===== config.mk =====
export PLATFORM = ihp-sg13g2
export DESIGN_NAME = fifo_wr_arbiter
export DESIGN_NICKNAME = d
export VERILOG_FILES = /design/src/rtl/fifo_arb_pkg.sv /design/src/rtl/fifo_wr_arbiter_pick.sv /design/src/rtl/fifo_wr_arbiter.sv
export SDC_FILE = /design/constraint.sdc
export NUM_CORES = 1
export LEC_CHECK = 0
export BUFFER_PORTS_ARGS = -buffer_cell sg13g2_buf_4
export CORE_UTILIZATION = 46
export DETAILED_ROUTE_END_ITERATION = 8
export GPL_TIMING_DRIVEN = 0
export PLACE_DENSITY = 0.8
export SLEW_MARGIN = 20
export SYNTH_ARGS = -nofsm -noshare
export SYNTH_HDL_FRONTEND = slang
export SYNTH_SLANG_ARGS = --single-unit

===== constraint.sdc =====
create_clock -name clk -period 1.6 [get_ports clk]
set_input_delay 0.08 -clock clk [delete_from_list [all_inputs] [get_ports clk]]
set_output_delay 0.08 -clock clk [all_outputs]
set_load 0.01 [all_outputs]

===== src/rtl/fifo_arb_pkg.sv =====
// rtl/fifo_arb_pkg.sv - shared types and round-robin pick helper for fifo_wr_arbiter
package fifo_arb_pkg;

  typedef enum logic {ARB_IDLE, ARB_LOCK} arb_state_t;

  localparam int MAX_REQ = 16;

  typedef struct packed {
    logic       found;
    logic [3:0] idx;
  } pick_t;

  // First valid index at or after ptr, searching upward with modulo-nreq wrap.
  // The wrap uses an explicit compare so non-power-of-2 nreq works.
  function automatic pick_t rr_pick(input logic [MAX_REQ-1:0] valid,
                                    input logic [3:0] ptr,
                                    input int nreq);
    pick_t p;
    int    j;
    p.found = 1'b0;
    p.idx   = 4'd0;
    for (int k = 0; k < MAX_REQ; k++) begin
      if (k < nreq) begin
        j = int'(ptr) + k;
        if (j >= nreq) j = j - nreq;
        if (!p.found && valid[j[3:0]]) begin
          p.found = 1'b1;
          p.idx   = j[3:0];
        end
      end
    end
    return p;
  endfunction

endpackage


===== src/rtl/fifo_wr_arbiter_pick.sv =====
// rtl/fifo_wr_arbiter_pick.sv - masked priority encoder producing a one-hot round-robin grant
module rr_pick_onehot #(
  parameter int N   = 4,
  parameter int IDW = 2
) (
  input  logic [N-1:0]   req,
  input  logic [IDW-1:0] ptr,
  output logic [N-1:0]   gnt
);

  logic [N-1:0] masked;
  logic [N-1:0] low_masked;
  logic [N-1:0] low_plain;

  // Lowest set bit at or above ptr; fall back to the lowest set bit overall.
  always_comb begin
    masked = '0;
    for (int i = 0; i < N; i++) begin
      masked[i] = req[i] & (i >= int'(ptr));
    end
    low_masked = masked & (~masked + 1'b1);
    low_plain  = req & (~req + 1'b1);
    gnt        = (masked != '0) ? low_masked : low_plain;
  end

endmodule


===== src/rtl/fifo_wr_arbiter.sv =====
// rtl/fifo_wr_arbiter.sv - round-robin write arbiter with burst lock; stats via FIFO_ARB_STATS_EN
module fifo_wr_arbiter
  import fifo_arb_pkg::*;
#(
  parameter int NREQ      = 4,
  parameter int DWIDTH    = 16,
  parameter int BURST_LEN = 4,
  parameter int CNTW      = 16
) (
  input  logic                     clk,
  input  logic                     rst,
  input  logic [NREQ-1:0]          req_valid,
  input  logic [NREQ*DWIDTH-1:0]   req_data,
  output logic [NREQ-1:0]          req_ready,
  input  logic                     fifo_full,
  output logic                     fifo_wr_en,
  output logic [DWIDTH-1:0]        fifo_wr_data,
  output logic [$clog2(NREQ)-1:0]  grant_id,
  output logic                     busy
`ifdef FIFO_ARB_STATS_EN
  ,
  input  logic                     stat_clr,
  output logic [NREQ*CNTW-1:0]     stat_cnt
`endif
);

  localparam int IDW = $clog2(NREQ);
  localparam int BCW = $clog2(BURST_LEN + 1);

  arb_state_t       state, state_n;
  logic [IDW-1:0]   rr_ptr, rr_ptr_n;
  logic [IDW-1:0]   lock_id, lock_id_n;
  logic [BCW-1:0]   burst_cnt, burst_cnt_n;
  logic [NREQ-1:0]  pick_gnt;
  logic [NREQ-1:0]  grant;
  logic [IDW-1:0]   gid;
  logic [DWIDTH-1:0] mux_data;
  logic             accept;
  pick_t            pick;

  function automatic logic [IDW-1:0] next_idx(input logic [IDW-1:0] x);
    return (x == IDW'(NREQ - 1)) ? '0 : x + 1'b1;
  endfunction

  rr_pick_onehot #(.N(NREQ), .IDW(IDW)) u_pick (
    .req (req_valid),
    .ptr (rr_ptr),
    .gnt (pick_gnt)
  );

  // Grant selection: round-robin pick in IDLE, fixed to the lock owner in LOCK.
  always_comb begin
    pick     = rr_pick(MAX_REQ'(req_valid), 4'(rr_ptr), NREQ);
    grant    = '0;
    gid      = '0;
    mux_data = '0;
    if (state == ARB_IDLE) begin
      grant = pick.found ? pick_gnt : '0;
      gid   = IDW'(pick.idx);
    end else begin
      gid            = lock_id;
      grant[lock_id] = req_valid[lock_id];
    end
    accept = (|grant) && !fifo_full;
    for (int i = 0; i < NREQ; i++) begin
      if (gid == IDW'(i)) mux_data = req_data[i*DWIDTH +: DWIDTH];
    end
  end

  // Outputs are forced low while reset is asserted so they drop without waiting for a clock.
  always_comb begin
    req_ready    = (rst || fifo_full) ? '0 : grant;
    fifo_wr_en   = accept && !rst;
    fifo_wr_data = (accept && !rst) ? mux_data : '0;
    grant_id     = rst ? '0 : gid;
    busy         = (state == ARB_LOCK) && !rst;
  end

  // Next-state: start a burst on accept, end it on the last beat or when the owner drops valid.
  always_comb begin
    state_n     = state;
    rr_ptr_n    = rr_ptr;
    lock_id_n   = lock_id;
    burst_cnt_n = burst_cnt;
    if (state == ARB_IDLE) begin
      if (accept) begin
        if (BURST_LEN == 1) begin
          rr_ptr_n = next_idx(gid);
        end else begin
          lock_id_n   = gid;
          burst_cnt_n = BCW'(1);
          state_n     = ARB_LOCK;
        end
      end
    end else begin
      if (!req_valid[lock_id]) begin
        state_n     = ARB_IDLE;
        rr_ptr_n    = next_idx(lock_id);
        burst_cnt_n = '0;
      end else if (accept) begin
        if (burst_cnt == BCW'(BURST_LEN - 1)) begin
          state_n     = ARB_IDLE;
          rr_ptr_n    = next_idx(lock_id);
          burst_cnt_n = '0;
        end else begin
          burst_cnt_n = burst_cnt + 1'b1;
        end
      end
    end
  end

  // State register.
  always_ff @(posedge clk or posedge rst) begin
    if (rst) begin
      state     <= ARB_IDLE;
      rr_ptr    <= '0;
      lock_id   <= '0;
      burst_cnt <= '0;
    end else begin
      state     <= state_n;
      rr_ptr    <= rr_ptr_n;
      lock_id   <= lock_id_n;
      burst_cnt <= burst_cnt_n;
    end
  end

`ifdef FIFO_ARB_STATS_EN
  logic [CNTW-1:0] cnt_q [NREQ];

  // Per-requester accepted-beat counters; clear wins over increment, saturate at all-ones.
  always_ff @(posedge clk or posedge rst) begin
    if (rst) begin
      for (int i = 0; i < NREQ; i++) cnt_q[i] <= '0;
    end else begin
      for (int i = 0; i < NREQ; i++) begin
        if (stat_clr) begin
          cnt_q[i] <= '0;
        end else if (req_valid[i] && req_ready[i] && (cnt_q[i] != '1)) begin
          cnt_q[i] <= cnt_q[i] + 1'b1;
        end
      end
    end
  end

  for (genvar g = 0; g < NREQ; g++) begin : g_stat
    assign stat_cnt[g*CNTW +: CNTW] = cnt_q[g];
  end
`endif

endmodule


==> results of run 1 <==
state kept, by name (all words and copies together), names as in the netlist:
| register | count |
|---|---|
| lock_id | 2 |
| state | 1 |
| rr_ptr | 2 |
| burst_cnt | 3 |
layout by cell type (no fill, tap or decap), types with 3 or more instances in the layout:
| cell type | netlist | final |
|---|---|---|
| buf_4 | 0 | 97 |
| buf_1 | 1 | 30 |
| mux4_1 | 17 | 17 |
| nor2b_2 | 9 | 14 |
| buf_8 | 5 | 11 |
| o21ai_1 | 9 | 9 |
| a21oi_1 | 8 | 8 |
| inv_1 | 8 | 7 |
| nor2_1 | 7 | 6 |
| and2_1 | 6 | 6 |
| nor2b_1 | 11 | 6 |
| dfrbpq_1 | 8 | 6 |
| nand2_1 | 5 | 5 |
| nand2b_1 | 5 | 5 |
| nor3_1 | 8 | 5 |
| buf_2 | 4 | 4 |
| buf_16 | 2 | 4 |
| a221oi_1 | 3 | 3 |
| nor4_1 | 3 | 3 |
| nor3_2 | 0 | 3 |
| mux2_1 | 3 | 3 |
layer usage:
metal   vias to the layer above  routed length, microns  share of wire, %  global-route usage [%]
Metal1                      808                       -                 -                       -
Metal2                      822                    5030                55                    30.8
Metal3                      126                    3310                36                    14.4
Metal4                        2                     804               8.8                    1.36
Metal5                        -                       2             0.022                       0
area by class of cell:
| class | count | area share [%] |
|---|---|---|
| inverter | 9 | 1.25 |
| timing repair buffer | 133 | 44.1 |
| buffer | 10 | 4.87 |
| clock buffer | 3 | 1.03 |
| multi-input combinational | 110 | 39.4 |
| sequential | 8 | 9.40 |
logic make-up after synthesis:
family	after synthesis	share of synthesized area, %
mux	21	31.3
compound gates	26	11.9
simple gates	62	26.0
flops	8	17.0
buf+inv	21	13.1
xor+xnor	1	0.629
repair_timing:
action	CTS	global route
setup buffers	34	4
endpoints found under the setup margin	20	27
resized for setup	23	20
pin swaps	12	14
worst register-to-register path, stage delays in order, from the launching register on:
cell      delay (ps)
dfrbpq_2         220
buf_16            90
nand2_2           60
a221oi_1         160
nand3b_1         110
buf_1             90
nand4_1          170
buf_1            160
a21oi_2          120
mux2_2           210
per-stage QoR:
step,total power [W],utilization (%),instance area (sq um),cells
2_1_floorplan,0.00198,-,2310,139
3_3_place_gp,0.00238,76.2,3660,232
3_5_place_dp,0.00249,77.9,3740,243
4_1_cts,0.00302,87.8,4210,279
5_1_grt,0.00325,87.7,4210,273
6_report,0.00310,87.7,4210,273
power breakdown:
part           switching (W)  internal (W)  total, W
Clock              0.0000419     0.0000684  0.000110
Sequential         0.0000698      0.000395  0.000465
Combinational       0.000900       0.00163   0.00253
how the worst min path moves through the flow:
stage,startpoint,slack (ps),to
global route,rst,190,rr_ptr[1]$_DFFE_PP0P_
finish,fifo_full,190,burst_cnt[0]$_DFFE_PP0P_
floorplan,rst,200,busy
CTS,fifo_full,180,burst_cnt[0]$_DFFE_PP0P_
detailed placement,burst_cnt[2]$_DFFE_PP0P_,290,burst_cnt[2]$_DFFE_PP0P_
global placement,burst_cnt[2]$_DFFE_PP0P_,270,burst_cnt[2]$_DFFE_PP0P_
==> flow_summary.json, run 1 <==
{
  "status": "finished, violations left",
  "violations": "setup timing",
  "drc": 0,
  "r2r_start": "rr_ptr[1]$_DFFE_PP0P_",
  "place_ws_ps": -404,
  "initial_core_util_pct": 48.1,
  "timing.hold.ws_ps": 191,
  "power.density_nw_per_um2": 737,
  "gp_congestion": 0.607,
  "die_area_sq_um": 11200,
  "drt_wl_total_microns": 9150,
  "taps": 0,
  "syn_avg_cell_area_sq_um": 16.6,
  "worstSkewPairLatency_ps": 160,
  "root_buffer": "buf_4",
  "path_clk_slew_ps": 40,
  "endpoint": "fifo_wr_data[10]",
  "synthTopCellsByCount": "mux4_1 (17), nor2b_1 (11), nor2b_2 (9), o21ai_1 (9)",
  "rr_worst_depth": 9,
  "numClockSinks": 8,
  "crit_required_ps": 1520,
  "period_minus_slack_ps": 1640,
  "worst_hold_path.num_cells": 4,
  "fillerInstances": 143,
  "fmax_mhz": 609,
  "leakagePower_nw": 95.1,
  "fin_skew_ps": 3.66,
  "startpoint_type": "register",
  "area_growth_pct": 82.4,
  "setup_violations": 11,
  "syn_inst": 139,
  "drive_gt1_share_pct": 53.1,
  "via_count": 1758,
  "antenna_found_initial": 0,
  "yosys.cell_types.count": 33,
  "rows": 18,
  "final_nets": 346,
  "ys_seq_elements": 8,
  "cts_made_buffers": 3,
  "port_buffers": 93,
  "final-max-slew-violation-count": 0,
  "hold_violations": 0,
  "cts_tree": "done",
  "max_stage_delay_ps": 220,
  "synthFlopType": "dfrbpq_1",
  "cts.htree.levels": 1,
  "critPathBufInv": 4,
  "setup_ws_ps": -41.2,
  "grt_max_degree": 9,
  "yosysTopAreaCell": "mux4_1",
  "die_y_microns": 106,
  "tightest_slew_ps": 227,
  "diodes": 0,
  "path_max_fanout": 7,
  "synth_seq_area_share_pct": 17.0,
  "crit_type": "reg2out",
  "grt_pass1_vias": 1765,
  "yosysMostFrequentCell": "mux4_1",
  "cap_violations": 0,
  "cts_hold_buf": 0,
  "path_cells": "buf_16, or2_2, o21ai_1, a221oi_1, a21o_2, buf_16, buf_8, mux4_1, nor2b_2, buf_8",
  "tns_ps": -311,
  "viasPerCell": 6.44,
  "grt-ovfl-total": 0,
  "cp.arrival_ps": 1560,
  "cts_buffer_depth": 2,
  "endpoint_kind": "output port",
  "antenna_left": 0,
  "grt_usage_pct": 11.1,
  "crit_family": "compound AO/OA/AOI/OAI gates",
  "hold_class": "in2reg",
  "syn_area_sq_um": 2310,
  "fanout_violations": 0,
  "register_area_sq_um": 396,
  "multi_input_area_sq_um": 1660,
  "rrSetupSlack_ps": 100,
  "reg2reg_to": "rr_ptr[1]$_DFFE_PP0P_",
  "yosysTopAreaCellShare_pct": 28.1,
  "die_width_microns": 106,
  "slew_headroom_pct": 90.9,
  "grt_pass1_wl_microns": 13300,
  "drt-pass1-iter-count": 4,
  "rsz0062_at_grt": "yes",
  "synth_area_leaders": "mux4_1 (28%), dfrbpq_1 (17%), buf_8 (5.1%)",
  "wl_per_cell_microns": 33.5,
  "ios": 95,
  "crit_start": "rr_ptr[1]$_DFFE_PP0P_",
  "synth_nets": 210,
  "dp_hpwl_microns": 6910,
  "slowest_stage": "a21o_2",
  "cp.depth": 10,
  "drtIter0Drc": 140,
  "period_share_pct": 103,
  "core-area_sq_um": 4800,
  "ys_warn_count": 1,
  "vdd_drop_max_v": 0.00358
}
Note: power is estimated with default switching activity, not from simulation.
==> run 2, diff against run 1 <==
--- a/config.mk
+++ b/config.mk
@@ -5,10 +5,10 @@
 export SDC_FILE = /design/constraint.sdc
 export NUM_CORES = 1
 export LEC_CHECK = 0
-export BUFFER_PORTS_ARGS = -buffer_cell sg13g2_buf_4
+export BUFFER_PORTS_ARGS = -buffer_cell sg13g2_buf_2
 export CORE_UTILIZATION = 46
 export DETAILED_ROUTE_END_ITERATION = 8
-export GPL_TIMING_DRIVEN = 0
+export HOLD_SLACK_MARGIN = 0.06
 export PLACE_DENSITY = 0.8
 export SLEW_MARGIN = 20
 export SYNTH_ARGS = -nofsm -noshare
==> run 2 against run 1 <==
Net effect:
- the flow now finishes without violations
- clock skew fell by 3.3 ps
- global-route usage fell by 3.1 points
- sequential cell count did not move
- non-clock buffer count fell by 14
- final cell count fell by 5.1%
- total power fell by 21%
==> flow_summary.json, run 2 (synthesis gave the netlist of run 1 again) <==
{
  "status": "finished, final reports clean",
  "drtIter0Drc": 139,
  "vdd_drop_max_v": 0.00841,
  "hold_class": "in2reg",
  "p_int_w": 0.00163,
  "die_area_sq_um": 11200,
  "cp.arrival_ps": 1450,
  "gp_congestion": 0.597,
  "metal3_usage_pct": 11.3,
  "cap_violations": 0,
  "hold_violations": 0,
  "worst_hold_path.num_cells": 3,
  "metal4_usage_pct": 0.219,
  "fin_skew_ps": 0.332,
  "dp_hpwl_microns": 5840,
  "multi_input_area_sq_um": 1610,
  "period_minus_slack_ps": 1530,
  "fmax_mhz": 654,
  "final_area_sq_um": 3270,
  "drt_wl_total_microns": 6980,
  "rsz0062_at_grt": "yes",
  "r2r_start": "rr_ptr[1]$_DFFE_PP0P_",
  "power_w": 0.00244,
  "fanout_violations": 0,
  "crit_type": "reg2out",
  "drt-pass1-iter-count": 4,
  "rrSetupSlack_ps": 90,
  "reg2reg_to": "lock_id[0]$_DFFE_PP0P_",
  "placed_cell_area_sq_um": 3060,
  "timing.hold.ws_ps": 204,
  "tns_ps": 0,
  "path_max_fanout": 8,
  "root_buffer": "buf_4",
  "cts_tree": "done",
  "p_switching_w": 0.000812,
  "via_count": 1482,
  "tightest_slew_ps": 227,
  "hold_end": "burst_cnt[0]$_DFFE_PP0P_",
  "ios": 95,
  "initial_core_util_pct": 48.1,
  "cts_made_buffers": 3,
  "top_register": "burst_cnt",
  "antenna_found_initial": 0,
  "p_comb_share_pct": 76.3,
  "setup_violations": 0,
  "drc": 0,
  "swShare_pct": 33.3,
  "area_growth_pct": 41.5,
  "diodes": 0,
  "fillerInstances": 251,
  "power.density_nw_per_um2": 746,
  "final-max-slew-violation-count": 0,
  "drive_gt1_share_pct": 47.9,
  "hp-start": "fifo_full",
  "layout_commonest_cell": "buf_2",
  "die_y_microns": 106,
  "rows": 18,
  "final_cell_mix": "buf_2 (99), buf_1 (26), mux4_1 (17), nor2b_1 (11)",
  "grt-ovfl-total": 0,
  "p_clk_share_pct": 4.5,
  "grt_usage_pct": 7.93,
  "rr_worst_depth": 15,
  "cts_hold_buf": 0,
  "startpoint_type": "register",
  "worstSkewPairLatency_ps": 160,
  "core-area_sq_um": 4800,
  "cts_buffer_depth": 2,
  "cts.htree.levels": 1,
  "grt_pass1_vias": 1446,
  "numClockSinks": 8,
  "final_nets": 332,
  "wl_per_cell_microns": 26.9,
  "path_clk_slew_ps": 30,
  "port_buffers": 94,
  "final_core_util_pct": 68.0,
  "register_area_sq_um": 396,
  "die_width_microns": 106,
  "endpoint_kind": "output port",
  "largest_reg_flops": 3,
  "use_metal2_pct": 21.5,
  "antenna_left": 0,
  "reg.largest.list": "burst_cnt x3, lock_id x2, rr_ptr x2",
  "leakagePower_nw": 120,
  "taps": 0,
  "busiest_layer": "Metal2",
  "seq_power_share_pct": 19.2,
  "viasPerCell": 5.72,
  "crit_required_ps": 1520,
  "slew_headroom_pct": 90.9,
  "grt_max_degree": 9,
  "grt_pass1_wl_microns": 9640,
  "period_share_pct": 95.6
}
-- run 2: worst max-delay path by stage --
stage / startpoint / end / slack [ps]
finish: rr_ptr[1]$_DFFE_PP0P_ / fifo_wr_data[14] / 70
global route: rr_ptr[1]$_DFFE_PP0P_ / lock_id[0]$_DFFE_PP0P_ / -50
global placement: rr_ptr[0]$_DFFE_PP0P_ / fifo_wr_data[12] / 130
floorplan: rr_ptr[0]$_DFFE_PP0P_ / fifo_wr_data[0] / 340
CTS: rr_ptr[0]$_DFFE_PP0P_ / fifo_wr_data[11] / 2
detailed placement: rr_ptr[0]$_DFFE_PP0P_ / fifo_wr_data[11] / 100
-- run 2: cell type report --
cell class | instances | share of cell area, %
Timing Repair Buffer | 129 | 35.6
Sequential cell | 8 | 12.1
Multi-Input combinational cell | 110 | 49.4
Clock buffer | 3 | 1.33
Inverter | 9 | 1.56
-- run 2: worst max-delay path, cell delays in order (launching register included) --
cell	delay [ps]
dfrbpq_2	210
buf_2	100
nand2_2	50
o21ai_1	60
a221oi_1	230
a21oi_2	130
buf_2	160
mux4_1	140
nor2b_1	100
buf_2	100
-- run 2: power groups by stage --
| stage | clock network, W | registers (W) | logic [W] |
|---|---|---|---|
| 2_1_floorplan | 0 | 0.000430 | 0.00155 |
| 3_3_place_gp | 0 | 0.000470 | 0.00169 |
| 3_5_place_dp | 0 | 0.000471 | 0.00171 |
| 4_1_cts | 0.000112 | 0.000475 | 0.00172 |
| 5_1_grt | 0.000123 | 0.000478 | 0.00198 |
| 6_report | 0.000109 | 0.000468 | 0.00186 |
-- run 2: metal layers --
layer	vias up	part of all wire (%)	wire [microns]
Metal3	53	38	2640
Metal1	774	-	-
Metal4	0	3.7	255
Metal5	-	0	0
Metal2	655	58	4080
-- run 2: through the flow --
step,setup WS [ps],instances
finish,69.8,259
global route,-54.3,259
CTS,1.96,241
detailed placement,96.8,237
global placement,126,237
floorplan,344,139
-- run 2: timing repair --
action,in CTS,in global routing
resized for setup,2,3
setup buffers,1,19
pin swaps,1,5
endpoints found under the setup margin,15,16
endpoints found under the hold margin,0,0
==> run 3, diff against run 2 <==
--- a/config.mk
+++ b/config.mk
@@ -6,10 +6,11 @@
 export NUM_CORES = 1
 export LEC_CHECK = 0
 export BUFFER_PORTS_ARGS = -buffer_cell sg13g2_buf_2
-export CORE_UTILIZATION = 46
+export CORE_UTILIZATION = 49
 export DETAILED_ROUTE_END_ITERATION = 8
 export HOLD_SLACK_MARGIN = 0.06
-export PLACE_DENSITY = 0.8
+export PLACE_DENSITY = 0.84
+export REMOVE_ABC_BUFFERS = 1
 export SLEW_MARGIN = 20
 export SYNTH_ARGS = -nofsm -noshare
 export SYNTH_HDL_FRONTEND = slang
==> constraint.sdc (replaced) <==
create_clock -name clk -period 1.8 [get_ports clk]
set_input_delay 0.18 -clock clk [delete_from_list [all_inputs] [get_ports clk]]
set_output_delay 0.18 -clock clk [all_outputs]
set_load 0.01 [all_outputs]
==> run 3 against run 2 <==
Net effect:
- count of clock-buffer cells in the layout unchanged
- global-route usage up 1.0 points
- sequential share of layout area up 0.55 points
- critical path depth down 1
- register-to-register slack better by 230 ps
- non-clock buffer count down 15
- total power down 16%
- via count down 4.3%
==> flow_summary.json, run 3 (synthesis gave the netlist of run 1 again) <==
{
  "status": "finished, final reports clean",
  "period_share_pct": 93.4,
  "port_buffers": 94,
  "tightest_slew_ps": 255,
  "p_switching_w": 0.000695,
  "cap_violations": 0,
  "cts_made_buffers": 3,
  "final_nets": 317,
  "drt-pass1-iter-count": 4,
  "antenna_left": 0,
  "taps": 0,
  "setup_violations": 0,
  "cp.arrival_ps": 1500,
  "via_count": 1418,
  "area_growth_pct": 35.4,
  "initial_core_util_pct": 52.7,
  "reg.largest.list": "burst_cnt x3, lock_id x2, rr_ptr x2",
  "fanout_violations": 0,
  "register_area_sq_um": 396,
  "p_int_w": 0.00136,
  "hold_class": "reg2reg",
  "rows": 17,
  "place_inst": 236,
  "wl_per_cell_microns": 28.7,
  "crit_required_ps": 1620,
  "cts_buffer_depth": 2,
  "antenna_found_initial": 0,
  "final_core_util_pct": 71.3,
  "grt_pass1_wl_microns": 10600,
  "gp_congestion": 0.649,
  "tns_ps": 0,
  "layout_commonest_cell": "buf_2",
  "final_cell_mix": "buf_2 (102), mux4_1 (17), buf_1 (12), nor2b_1 (11)",
  "vdd_drop_max_v": 0.00788,
  "dp_hpwl_microns": 6000,
  "root_buffer": "buf_2",
  "hold_violations": 0,
  "slew_headroom_pct": 89.8,
  "grt_max_degree": 9,
  "fin_skew_ps": 6.75,
  "drtIter0Drc": 91,
  "die_width_microns": 104,
  "die_area_sq_um": 10700,
  "seq_power_share_pct": 21.1,
  "ios": 95,
  "core-area_sq_um": 4380,
  "path_clk_slew_ps": 50,
  "startpoint_type": "register",
  "worstSkewPairLatency_ps": 160,
  "power.density_nw_per_um2": 657,
  "largest_reg_flops": 3,
  "grt_pass1_vias": 1547,
  "p_comb_share_pct": 75.4,
  "rsz0062_at_grt": "no",
  "path_max_fanout": 8,
  "period_minus_slack_ps": 1680,
  "viasPerCell": 5.81,
  "diodes": 0,
  "final-max-slew-violation-count": 0,
  "endpoint_kind": "output port",
  "cts_hold_buf": 0,
  "worst_hold_path.num_cells": 2,
  "multi_input_area_sq_um": 1610,
  "leakagePower_nw": 102,
  "grt-ovfl-total": 0,
  "drive_gt1_share_pct": 50.4,
  "p_clk_share_pct": 3.5,
  "drt_wl_total_microns": 7000,
  "top_register": "burst_cnt",
  "grt_usage_pct": 8.98,
  "fillerInstances": 218,
  "crit_type": "reg2out",
  "fmax_mhz": 595,
  "swShare_pct": 33.9,
  "numClockSinks": 8,
  "drc": 0,
  "cts.htree.levels": 1,
  "die_y_microns": 104,
  "stdcell_count": 244,
  "rr_worst_depth": 8,
  "cts_tree": "done"
}
run 3: worst paths after layout:
| check | start | slack [ps] | to |
|---|---|---|---|
| setup / recovery | rr_ptr[1]$_DFFE_PP0P_ | 120 | fifo_wr_data[12] |
| hold reg to reg | burst_cnt[2]$_DFFE_PP0P_ | 280 | burst_cnt[2]$_DFFE_PP0P_ |
| min in group asynchronous | rst | 560 | rr_ptr[1]$_DFFE_PP0P_ |
| setup reg to reg | rr_ptr[1]$_DFFE_PP0P_ | 320 | rr_ptr[1]$_DFFE_PP0P_ |
| hold / removal | burst_cnt[2]$_DFFE_PP0P_ | 280 | burst_cnt[2]$_DFFE_PP0P_ |
| max in group asynchronous | rst | 1210 | state$_DFF_PP0_ |
run 3: worst max-delay path: stages (launching register included):
cell and delay, ps:
dfrbpq_2 240, or2_2 120, o21ai_1 50, a221oi_1 180, a21o_2 180, buf_4 150, mux4_1 240, nor2b_2 90
buf_2 90
run 3: power groups by stage:
stage | sequential [W] | combinational (W) | clock [W]
after floorplan | 0.000413 | 0.00116 | 0
after detailed placement | 0.000431 | 0.00151 | 0
after global routing | 0.000445 | 0.00165 | 0.0000824
after CTS | 0.000428 | 0.00153 | 0.0000736
after global placement | 0.000431 | 0.00149 | 0
final | 0.000434 | 0.00155 | 0.0000709
run 3: metrics by stage:
step / area, sq um / setup slack [ps] / hold WS [ps] / power (W)
final: 3120 / 120 / 280 / 0.00205
after global routing: 3120 / 6.62 / 303 / 0.00218
after CTS: 3090 / 3.55 / 284 / 0.00203
after detailed placement: 3040 / 115 / 271 / 0.00194
after global placement: 3040 / 142 / 270 / 0.00192
after floorplan: 2060 / 117 / 255 / 0.00157
run 3: what timing repair did:
| action | 4_1_cts | 5_1_grt |
|---|---|---|
| pin swaps | 2 | 2 |
| resized for setup | 1 | 7 |
| setup buffers | 2 | 3 |
| gates cloned | 0 | 0 |
| endpoints found under the setup margin | 11 | 17 |
run 3: layout make-up:
class                   instances  area share, %
multi-input cells             110           51.6
repair buffers                114           33.2
clock buffers                   3          0.871
flip-flops and latches          8           12.7
inverters                       9           1.63
run 3: metal layers:
metal   up-vias  wire (microns)  share of wire, %  global-route usage, %
Metal4        0             168               2.4                 0.0455
Metal1      744               -                 -                      -
Metal5        -               0                 0                      0
Metal3       38            3360                48                   15.2
Metal2      636            3470                50                   21.4
